<file path="config.mk">
export PLATFORM = asap7
export DESIGN_NAME = req_grnt_initiator
export DESIGN_NICKNAME = d
export VERILOG_FILES = /design/src/rtl/req_grnt_pkg.sv /design/src/rtl/req_grnt_sat_cnt.sv /design/src/rtl/req_grnt_initiator.sv
export SDC_FILE = /design/constraint.sdc
export NUM_CORES = 1
export LEC_CHECK = 0
export BUFFER_PORTS_ARGS = -buffer_cell BUFx4_ASAP7_75t_R
export CELL_PAD_IN_SITES_DETAIL_PLACEMENT = 1
export CELL_PAD_IN_SITES_GLOBAL_PLACEMENT = 2
export CORE_MARGIN = 1.5
export CORE_UTILIZATION = 38
export CORNER = TC
export DETAILED_ROUTE_END_ITERATION = 12
export PLACE_DENSITY = 0.89
export SETUP_SLACK_MARGIN = 15.0
export SYNTH_ARGS = -nofsm -noshare
export SYNTH_HDL_FRONTEND = slang
export SYNTH_HIERARCHICAL = 1
export SYNTH_MINIMUM_KEEP_SIZE = 0
export SYNTH_SLANG_ARGS = --single-unit
</file>
<file path="constraint.sdc">
# times in ps, capacitances in fF
create_clock -name clk -period 590 [get_ports clk]
set_input_delay 29.5 -clock clk [delete_from_list [all_inputs] [get_ports clk]]
set_output_delay 29.5 -clock clk [all_outputs]
set_load 5 [all_outputs]
</file>
<file path="src/rtl/req_grnt_pkg.sv">
// Shared types for the req/grnt initiator: FSM states and completion status codes.
package req_grnt_pkg;

  typedef enum logic [1:0] {
    IDLE    = 2'd0,
    REQ     = 2'd1,
    WAIT    = 2'd2,
    BACKOFF = 2'd3
  } state_e;

  typedef enum logic [1:0] {
    ERR_OK      = 2'b00,
    ERR_TIMEOUT = 2'b01,
    ERR_EARLY   = 2'b10
  } err_code_e;

endpackage

</file>
<file path="src/rtl/req_grnt_sat_cnt.sv">
// Event counter that sticks at all-ones instead of wrapping.
module req_grnt_sat_cnt #(
  parameter int W = 8
) (
  input  logic         clk,
  input  logic         rst,
  input  logic         inc,
  output logic [W-1:0] cnt
);

  logic [W-1:0] cnt_q, cnt_d;

  always_comb begin
    cnt_d = cnt_q;
    if (inc && (cnt_q != {W{1'b1}})) begin
      cnt_d = cnt_q + W'(1);
    end
  end

  always_ff @(posedge clk) begin
    if (rst) begin
      cnt_q <= '0;
    end else begin
      cnt_q <= cnt_d;
    end
  end

  assign cnt = cnt_q;

endmodule

</file>
<file path="src/rtl/req_grnt_initiator.sv">
// Requesting side of the req/grnt handshake: pulses req, waits for a grant edge
// inside a window, retries on timeout and reports status plus event counts.
module req_grnt_initiator
  import req_grnt_pkg::*;
#(
  parameter int MIN_WAIT  = 2,
  parameter int MAX_WAIT  = 4,
  parameter int MAX_RETRY = 2,
  parameter int CNT_W     = 8
) (
  input  logic             clk,
  input  logic             rst,
  input  logic             start,
  output logic             busy,
  output logic             req,
  input  logic             grnt,
  output logic             done,
  output logic [1:0]       err_code,
  output logic [1:0]       retries,
  output logic [CNT_W-1:0] grant_count,
  output logic [CNT_W-1:0] timeout_count,
  output logic [CNT_W-1:0] spurious_count
);

  localparam int WCW = $clog2(MAX_WAIT + 1);
  localparam logic [WCW-1:0] MIN_V = WCW'(MIN_WAIT);
  localparam logic [WCW-1:0] MAX_V = WCW'(MAX_WAIT);
  localparam logic [1:0]     MAX_R = 2'(MAX_RETRY);

  state_e         state_q, state_d;
  logic [WCW-1:0] wait_cnt_q, wait_cnt_d;
  logic [1:0]     retries_q, retries_d;
  err_code_e      err_q, err_d;
  logic           grnt_q, grnt_d;
  logic           busy_q, busy_d;
  logic           req_q, req_d;
  logic           done_q, done_d;
  logic           grnt_rise;
  logic           grant_inc, timeout_inc, spurious_inc;

  assign grnt_rise = grnt & ~grnt_q;

  always_comb begin
    state_d      = state_q;
    wait_cnt_d   = wait_cnt_q;
    retries_d    = retries_q;
    err_d        = err_q;
    grnt_d       = grnt;
    done_d       = 1'b0;
    grant_inc    = 1'b0;
    timeout_inc  = 1'b0;
    spurious_inc = grnt_rise && (state_q != WAIT);

    case (state_q)
      IDLE: begin
        if (start) begin
          state_d   = REQ;
          retries_d = '0;
        end
      end
      REQ: begin
        state_d    = WAIT;
        wait_cnt_d = WCW'(1);
      end
      WAIT: begin
        if (grnt_rise && (wait_cnt_q >= MIN_V) && (wait_cnt_q <= MAX_V)) begin
          state_d   = IDLE;
          done_d    = 1'b1;
          err_d     = ERR_OK;
          grant_inc = 1'b1;
        end else if (grnt_rise) begin
          state_d = IDLE;
          done_d  = 1'b1;
          err_d   = ERR_EARLY;
        end else if (wait_cnt_q == MAX_V) begin
          timeout_inc = 1'b1;
          if (retries_q < MAX_R) begin
            state_d = BACKOFF;
          end else begin
            state_d = IDLE;
            done_d  = 1'b1;
            err_d   = ERR_TIMEOUT;
          end
        end else begin
          wait_cnt_d = wait_cnt_q + WCW'(1);
        end
      end
      BACKOFF: begin
        retries_d = retries_q + 2'd1;
        state_d   = REQ;
      end
      default: state_d = IDLE;
    endcase

    // Outputs are registered, so decode them from the state being entered.
    req_d  = (state_d == REQ);
    busy_d = (state_d != IDLE);
  end

  always_ff @(posedge clk) begin
    if (rst) begin
      state_q    <= IDLE;
      wait_cnt_q <= '0;
      retries_q  <= '0;
      err_q      <= ERR_OK;
      grnt_q     <= 1'b0;
      busy_q     <= 1'b0;
      req_q      <= 1'b0;
      done_q     <= 1'b0;
    end else begin
      state_q    <= state_d;
      wait_cnt_q <= wait_cnt_d;
      retries_q  <= retries_d;
      err_q      <= err_d;
      grnt_q     <= grnt_d;
      busy_q     <= busy_d;
      req_q      <= req_d;
      done_q     <= done_d;
    end
  end

  assign busy     = busy_q;
  assign req      = req_q;
  assign done     = done_q;
  assign err_code = err_q;
  assign retries  = retries_q;

  req_grnt_sat_cnt #(.W(CNT_W)) u_grant_cnt (
    .clk (clk),
    .rst (rst),
    .inc (grant_inc),
    .cnt (grant_count)
  );

  req_grnt_sat_cnt #(.W(CNT_W)) u_timeout_cnt (
    .clk (clk),
    .rst (rst),
    .inc (timeout_inc),
    .cnt (timeout_count)
  );

  req_grnt_sat_cnt #(.W(CNT_W)) u_spurious_cnt (
    .clk (clk),
    .rst (rst),
    .inc (spurious_inc),
    .cnt (spurious_count)
  );

endmodule

</file>
==> results_dict.tcl, run 1 <==
set metrics [dict create \
    dieArea_um2 128.4 \
    slowest_stage "DFFHQNx1" \
    fmax_mhz 3244 \
    ys_ff_latch 37 \
    nets 251 \
    track_usage 0.04941 \
    num_rows 30 \
    cap_violations 0 \
    synth_ff_type "DFFHQNx1" \
    layout_setup_ws_ps 281.8 \
    synthArstFlopShare 0 \
    slew_viol_final 0 \
    grt_pass1_wl_um 820 \
    worstPathCellList "AND3x2, AND2x2, INVx1, OR4x1, OR3x1, OA211x2" \
    htreeDepth 2 \
    stdcell_count 306 \
    wirelength_um 498 \
    critPathCaptureType "flip-flop" \
    drtIter0Drc 50 \
    p_per_area_nw_per_um2 4185 \
    clk_pin_slew_ps 33 \
    postLayoutCellArea_um2 31.55 \
    setup_tns_ps 0 \
    path_max_fanout 8 \
    r2r_slack_ps 282 \
    clock_latency_ps 52 \
    grt_remaining_overflow 0 \
    grt_pass1_vias 1821 \
    critical_path_required_ps 640 \
    critPathKind "reg -> reg" \
    cts_tree "built" \
    io_pins 35 \
    drt_first_pass_iters 3 \
    initial_core_util 0.3916 \
    vias 1869 \
    critPathLaunchType "flip-flop" \
    critical_path.max_stage_delay_ps 94 \
    routed_via_density 6.108 \
    period_needed_ps 308.2 \
    cts.path.max_buffers 2 \
    hold_viol 0 \
    cts_hold_buf 0 \
    synth_top_area_frac 0.4091 \
    port_buffers 34 \
    path_buf_inv 1 \
    critical_path.top_delay_family "simple AND/OR/NAND/NOR gates" \
    cts_resized 0 \
    ir_drop_v 0.0009777 \
    drive_gt1_frac 0.3293 \
    rsz0062_at_grt "false" \
    ant_nets 0 \
    die_h_um 11.33 \
    dp_hpwl_um 383.7 \
    synthToLayoutAreaGrowth_pct 19.63 \
    dpl-instance-area_um2 30.91 \
    drcViolationCount 0 \
    grt_max_degree 20 \
    synthTopCellsByArea "DFFHQNx1 (41%), INVx1 (6.8%), OA211x2 (6.2%)" \
    diodes 0 \
    place_congestion 0.5057 \
    synthesis.nets 216 \
    dp.cells 299 \
    core_area_um2 67.36 \
    detail_route.wl_per_cell_um 1.627 \
    cts_root_buffer "BUFx2" \
    power.leakage_nw 30.73 \
    worst_pin_slew_ps 91.67 \
    yosys-top-cells-count "INVx1 (41), DFFHQNx1 (37), AND2x2 (16), OA211x2 (14), NOR2x1 (13)" \
    preCtsSetupSlack_ps 286.9 \
    arrival_ps 359 \
    avgSynthCellArea_um2 0.1244 \
    dieWidth_um 11.33 \
    min_path_type "in -> reg" \
    outcome "complete, no violations" \
    ys_warn_count 35 \
    cts_inserted_buffers 5 \
    setup_viol 0 \
    numClockSinks 37 \
    min_period_over_period 0.5225 \
    syn-instance-count 212 \
    postCtsSetupRepairBufs 0 \
    ys_types 26 \
    ys_seq_area_frac 0.4091 \
    synth_area_um2 26.38 \
    yosysMostFrequentCell "INVx1" \
    skew_ps 5.497 \
    relSlewSlack 0.7135 \
    yosys.area.top_type "DFFHQNx1" \
]
-- metal layers --
layer	vias up	track usage	routed length, um
M7	-	0	0
M6	0	0	0
M1	784	-	-
M4	23	0.02011	28
M2	998	0.1126	222
M3	64	0.09360	232
M5	0	0.01452	14
-- cells in the final DEF, fill, tap and decap left out --
cell type and instances:
AND2x2 16, AND3x1 11, AND3x2 1, AND4x1 6, AO21x1 10, AO21x2 1
AO32x1 2, AO33x2 1, AOI211x1 8, AOI21x1 3, BUFx10 1, BUFx2 6
BUFx4 34, DFFHQNx1 37, INVx1 41, INVx3 1, INVx4 1, NAND2x1 8
NAND2x2 1, NOR2x1 13, OA211x2 14, OA21x2 1, OAI21x1 4, OR3x1 10
OR4x1 12, XNOR2x2 3
-- final timing paths --
kind / from / to / cells past startpoint
min: rst / err_code[1] / 2
min reg2reg: u_spurious_cnt/cnt[7] / u_spurious_cnt/cnt[7] / 1
max reg2reg: state_q[0] / u_timeout_cnt/cnt[6] / 6
max: state_q[0] / u_timeout_cnt/cnt[6] / 6
-- stage by stage --
step / total power, mW / util / hold WS, ps
2_1_floorplan: 0.09285 / - / 24.21
3_3_place_gp: 0.09607 / 0.4589 / 56.62
3_5_place_dp: 0.09607 / 0.4589 / 57.03
4_1_cts: 0.1330 / 0.4673 / 1.014
5_1_grt: 0.1357 / 0.4684 / 8.056
6_report: 0.1320 / 0.4684 / 10.60
-- state kept, by name, summed over array words and instances, names as in the netlist --
| register | cells |
|---|---|
| u_grant_cnt/cnt | 8 |
| u_spurious_cnt/cnt | 8 |
| u_timeout_cnt/cnt | 8 |
| wait_cnt_q | 3 |
| err_code | 2 |
| retries | 2 |
| state_q | 2 |
| busy | 1 |
| done | 1 |
| grnt_q | 1 |
| req | 1 |
-- final cells by class --
| class | instances | area, um2 |
|---|---|---|
| clock buffer | 6 | 0.5686 |
| fill | 471 | 35.81 |
| inverter | 43 | 1.954 |
| multi-input combinational | 125 | 12.95 |
| sequential | 37 | 10.79 |
| tap | 60 | 1.750 |
| timing repair buffer | 35 | 3.543 |
-- kinds of logic (layout without fill, tap and decap cells) --
logic type	count (synthesis)	in the layout	share of synthesized area
simple gates	78	78	0.2714
buf+inv	50	84	0.1001
compound gates	44	44	0.2012
flops	37	37	0.4091
xor+xnor	3	3	0.01824
-- where the power goes --
part / switching [mW] / internal (mW) / total [mW]
Clock: 0.0235 / 0.0158 / 0.0393
Sequential: 0.00233 / 0.0761 / 0.0784
Combinational: 0.00807 / 0.00626 / 0.0143
Total: 0.0339 / 0.0981 / 0.132
Power figures use the tool's default switching activity.
==> run 2: changes to the inputs <==
- ABC_AREA: default -> 1
- CORE_UTILIZATION: 38 -> 34
- PLACE_DENSITY: 0.89 -> 0.82
- clock period: 590 -> 260 ps (I/O delays scaled with it)
==> results_dict.tcl, run 2 <==
set metrics [dict create \
    outcome "complete, no violations" \
    synthTopCellsByArea "DFFHQNx1 (31%), NOR2x1 (10%), NOR2x2 (7.5%)" \
    vias 2374 \
    synthArstFlopShare 0 \
    power.internal_mw 0.2488 \
    layout_setup_ws_ps 7.853 \
    hold_viol 0 \
    arrival_ps 305 \
    ir_drop_v 0.002283 \
    ys_types 26 \
    setup_tns_ps 0 \
    yosys-top-cells-count "INVx1 (42), NOR2x1 (41), DFFHQNx1 (37), NAND2x1 (19), OAI21x1 (19)" \
    track_usage 0.04742 \
    yosysMostFrequentCell "INVx1" \
    yosys.area.top_type "DFFHQNx1" \
    dpl-instance-area_um2 41.36 \
    cts_inserted_buffers 5 \
    relSlewSlack 0.7902 \
    initial_core_util 0.3476 \
    final_common_cell "INVx1" \
    routed_via_density 5.639 \
    preCtsSetupSlack_ps 3.545 \
    drtIter0Drc 44 \
    critical_path_required_ps 312 \
    synthToLayoutAreaGrowth_pct 25.53 \
    fmax_mhz 3966 \
    avgSynthCellArea_um2 0.1257 \
    rsz0062_at_grt "true" \
    grt_pass1_vias 2437 \
    core_area_um2 100.9 \
    synth_ff_type "DFFHQNx1" \
    power.leakage_nw 43.31 \
    place_congestion 0.5160 \
    slew_viol_final 0 \
    diodes 0 \
    power.share.clock 0.331 \
    dieArea_um2 173.1 \
    ys_seq_area_frac 0.3077 \
    multiInputGateArea_um2 21.45 \
    critPathLaunchType "flip-flop" \
    synth_top_area_frac 0.3077 \
    clk_pin_slew_ps 35 \
    die_h_um 13.16 \
    nets 350 \
    drcViolationCount 0 \
    num_rows 37 \
    grt_remaining_overflow 0 \
    setup_viol 0 \
    grt_pass1_wl_mm 1.121 \
    synthesis.nets 283 \
    cts.path.max_buffers 2 \
    path_buf_inv 3 \
    synth_area_um2 35.07 \
    ant_nets 0 \
    path_max_fanout 4 \
    syn-instance-count 279 \
    period_needed_ps 252.1 \
    fillers 660 \
    cts_root_buffer "BUFx2" \
    min_path_type "in -> reg" \
    dp_hpwl_um 537.8 \
    p_switching_mw 0.09322 \
    port_buffers 34 \
    drt_first_pass_iters 2 \
    critPathKind "reg -> reg" \
    postLayoutCellArea_um2 44.02 \
    cts_tree "built" \
    detail_route.wl_per_cell_um 1.546 \
    critical_path.max_stage_delay_ps 69 \
    p_comb_frac 0.153 \
    grt_max_degree 22 \
    final_cell_mix "INVx1 (42), NOR2x1 (37), DFFHQNx1 (36)" \
    fin_hold_ws_ps 10.43 \
    seqPwrFrac 0.516 \
    min_period_over_period 0.9698 \
    skew_ps 3.790 \
    critPathCaptureType "flip-flop" \
    p_per_area_nw_per_um2 7771 \
    switching_share 0.2725 \
    clock_latency_ps 53 \
    wirelength_um 651 \
    drive_gt1_frac 0.4121 \
    dieWidth_um 13.16 \
    ys_warn_count 35 \
    ys_ff_latch 37 \
    io_pins 35 \
    cap_violations 0 \
    numClockSinks 37 \
    critical_path.top_delay_family "simple AND/OR/NAND/NOR gates" \
    regArea_um2 10.80 \
    slowest_stage "DFFHQNx1" \
    worstPathCellList "INVx4, NOR2x2, NAND2x2, NOR2x2, INVx2, NOR3x1, BUFx3, NAND2x1, OAI21x1, NAND2x1, NOR2x1" \
    worst_pin_slew_ps 67.14 \
    htreeDepth 2 \
]
==> run 2: cell types whose count changed in the layout (fill, tap and decap cells not counted), moves of 7 or more <==
cell	change
NOR2x1	+24
AOI211x1	-8
NOR3x1	+12
AND3x1	-7
OA211x2	-11
OAI21x1	+15
AND2x2	-8
OR4x1	-12
AOI21x1	+13
NAND2x2	+15
OR3x1	-8
BUFx3	+26
NAND2x1	+10
NOR2x2	+22
==> run 2: kinds of logic (layout without fill, tap and decap cells) <==
logic type	Yosys count	after routing	share of synthesized area
simple gates	131	131	0.4328
buf+inv	56	124	0.08898
compound gates	55	55	0.1705
flops	37	37	0.3077
==> run 2: path summary, 6_finish.rpt <==
| kind | start | to | slack [ps] | cells after the start |
|---|---|---|---|---|
| worst max-delay path | state_q[0] | u_timeout_cnt/cnt[3] | 8 | 11 |
| worst min-delay path | rst | busy | 10 | 3 |
| worst max register to register | state_q[0] | u_timeout_cnt/cnt[3] | 8 | 11 |
| worst min register to register | err_code[0] | err_code[0] | 52 | 1 |
==> run 2: what timing repair did <==
| action | CTS | global route |
|---|---|---|
| hold buffers | 3 | 1 |
| endpoints found under the setup margin | 8 | 10 |
| pin swaps | 8 | 14 |
| gates resized for setup | 1 | 3 |
| endpoints found under the hold margin | 8 | 1 |
| setup buffers | 7 | 7 |
==> run 2: final cells by class <==
cell class / count / share of cell area
multi-input combinational: 186 / 0.4872
sequential: 37 / 0.2454
timing repair buffer: 67 / 0.1471
inverter: 49 / 0.05200
tap: 74 / 0.04902
clock buffer: 8 / 0.01921
==> run 2: layer usage <==
layer / global-route usage / vias to the layer above / part of all wire / wire [um]
M5: 0.01111 / 0 / 0.025 / 16
M4: 0.01598 / 22 / 0.043 / 28
M1: - / 1001 / - / -
M6: 0 / 0 / 0 / 0
M2: 0.1022 / 1299 / 0.42 / 275
M7: 0 / - / 0 / 0
M3: 0.09949 / 52 / 0.51 / 331
==> run 2: stage by stage <==
stage	cells	total power, mW	utilization
after global placement	395	0.2301	0.4100
after floorplan	279	0.2216	-
after CTS	413	0.3418	0.4272
after detailed placement	395	0.2304	0.4100
final	421	0.3421	0.4363
after global routing	421	0.3510	0.4363
==> run 2: power by group through the flow <==
| stage | Clock [mW] | Sequential, mW | Combinational, mW |
|---|---|---|---|
| final | 0.113 | 0.176 | 0.0525 |
| after floorplan | 0 | 0.182 | 0.0393 |
| after global placement | 0 | 0.184 | 0.0462 |
| after detailed placement | 0 | 0.184 | 0.0464 |
| after CTS | 0.115 | 0.176 | 0.0502 |
| after global routing | 0.119 | 0.177 | 0.0550 |
==> run 2: tightest hold or removal path: stages <==
cell     delay, ps
BUFx2           13
BUFx4           40
OAI21x1         13
==> run 3: changes to the inputs <==
- CORE_UTILIZATION: 34 -> 38
- GPL_TIMING_DRIVEN: default -> 0
- PLACE_DENSITY: 0.82 -> 0.86
- clock period: 260 -> 275 ps (I/O delays scaled with it)
==> results_dict.tcl, run 3 (same netlist as run 2, synthesis figures left out) <==
set metrics [dict create \
    outcome "complete, no violations" \
    critPathLaunchType "flip-flop" \
    grt_remaining_overflow 0 \
    critPathCaptureType "flip-flop" \
    vias 2325 \
    cts_tree "built" \
    final_common_cell "INVx1" \
    grt_pass1_wl_mm 1.035 \
    multiInputGateArea_um2 21.45 \
    drt_first_pass_iters 3 \
    p_per_area_nw_per_um2 7425 \
    holdPathStages 3 \
    initial_core_util 0.3882 \
    core_area_um2 90.32 \
    cts_root_buffer "BUFx2" \
    min_path_type "in -> reg" \
    skew_ps 4.757 \
    power.leakage_nw 43.42 \
    ir_drop_v 0.002344 \
    cts_inserted_buffers 5 \
    nets 347 \
    postLayoutCellArea_um2 43.86 \
    rsz0062_at_grt "true" \
    fillers 621 \
    min_period_over_period 0.9464 \
    dieArea_um2 158.9 \
    arrival_ps 301 \
    slew_viol_final 0 \
    routed_via_density 5.616 \
    clock_latency_ps 54 \
    cts.path.max_buffers 2 \
    hold_viol 0 \
    track_usage 0.04896 \
    grt_pass1_vias 2349 \
    dpl-instance-area_um2 40.82 \
    htreeDepth 2 \
    period_needed_ps 260.3 \
    synthToLayoutAreaGrowth_pct 25.07 \
    relSlewSlack 0.8048 \
    final_util 0.4856 \
    wirelength_um 622 \
    place_congestion 0.5241 \
    die_h_um 12.61 \
    numClockSinks 37 \
    setup_viol 0 \
    dieWidth_um 12.61 \
    cap_violations 0 \
    critPathKind "reg -> reg" \
    drcViolationCount 0 \
    fmax_mhz 3842 \
    port_buffers 34 \
    ant_nets 0 \
    fin_hold_ws_ps 5.562 \
    final_cell_mix "INVx1 (42), NOR2x1 (37), DFFHQNx1 (36)" \
    grt_max_degree 14 \
    dp_hpwl_um 491.7 \
    diodes 0 \
    num_rows 35 \
    regArea_um2 10.80 \
    critical_path_required_ps 316 \
    drtIter0Drc 47 \
    worst_pin_slew_ps 62.47 \
    rr_worst_depth 10 \
    detail_route.wl_per_cell_um 1.502 \
    clk_pin_slew_ps 37 \
    setup_tns_ps 0 \
    drive_gt1_frac 0.4070 \
    path_max_fanout 5 \
    io_pins 35 \
]
==> run 3: power breakdown <==
group | internal, mW | switching (mW) | total, mW
clock network | 0.0524 | 0.0553 | 0.108
registers | 0.163 | 0.00215 | 0.165
logic | 0.0214 | 0.0316 | 0.0531
==> run 3: routing by layer <==
metal | routed length [um] | vias up | GRT usage
M5 | 17 | 0 | 0.01516
M1 | - | 995 | -
M7 | 0 | - | 0
M4 | 38 | 25 | 0.02014
M6 | 0 | 0 | 0
M3 | 317 | 65 | 0.1027
M2 | 248 | 1240 | 0.09945
==> run 3: cell type report <==
cell class / instances / share of cell area
multi-input combinational: 186 / 0.4890
sequential: 37 / 0.2463
timing repair buffer: 57 / 0.1250
inverter: 49 / 0.05219
tap: 70 / 0.04654
buffer: 7 / 0.02161
clock buffer: 8 / 0.01928
==> run 3: what timing repair did <==
item	in CTS	in global routing
hold buffers	3	1
endpoints found under the setup margin	11	6
pin swaps	10	9
hold endpoints to repair	6	1
setup buffers	15	4
cloned	0	0
gates resized for setup	3	0
==> run 3: worst paths after layout <==
path	start	end	slack (ps)
hold reg to reg	err_code[0]	err_code[0]	53
hold / removal	rst	u_timeout_cnt/cnt[5]	6
setup reg to reg	wait_cnt_q[1]	u_grant_cnt/cnt[5]	15
setup / recovery	wait_cnt_q[1]	u_grant_cnt/cnt[5]	15
==> run 3: stage by stage <==
step | power, mW | setup slack (ps) | instances
2_1_floorplan | 0.2095 | 11.05 | 279
3_3_place_gp | 0.2176 | -8.252 | 383
3_5_place_dp | 0.2179 | -10.37 | 383
4_1_cts | 0.3263 | 9.422 | 409
5_1_grt | 0.3366 | 2.395 | 414
6_report | 0.3256 | 14.74 | 414
==> run 3: critical path, stage by stage, from the launching register on <==
cell      delay (ps)
DFFHQNx1          59
BUFx6f            24
NAND2x2           15
NOR2x2            15
NOR2x2            16
NOR2x2            20
INVx2             15
NOR3x1            18
NAND2x1           28
NOR3x1            19
NOR3x1            14
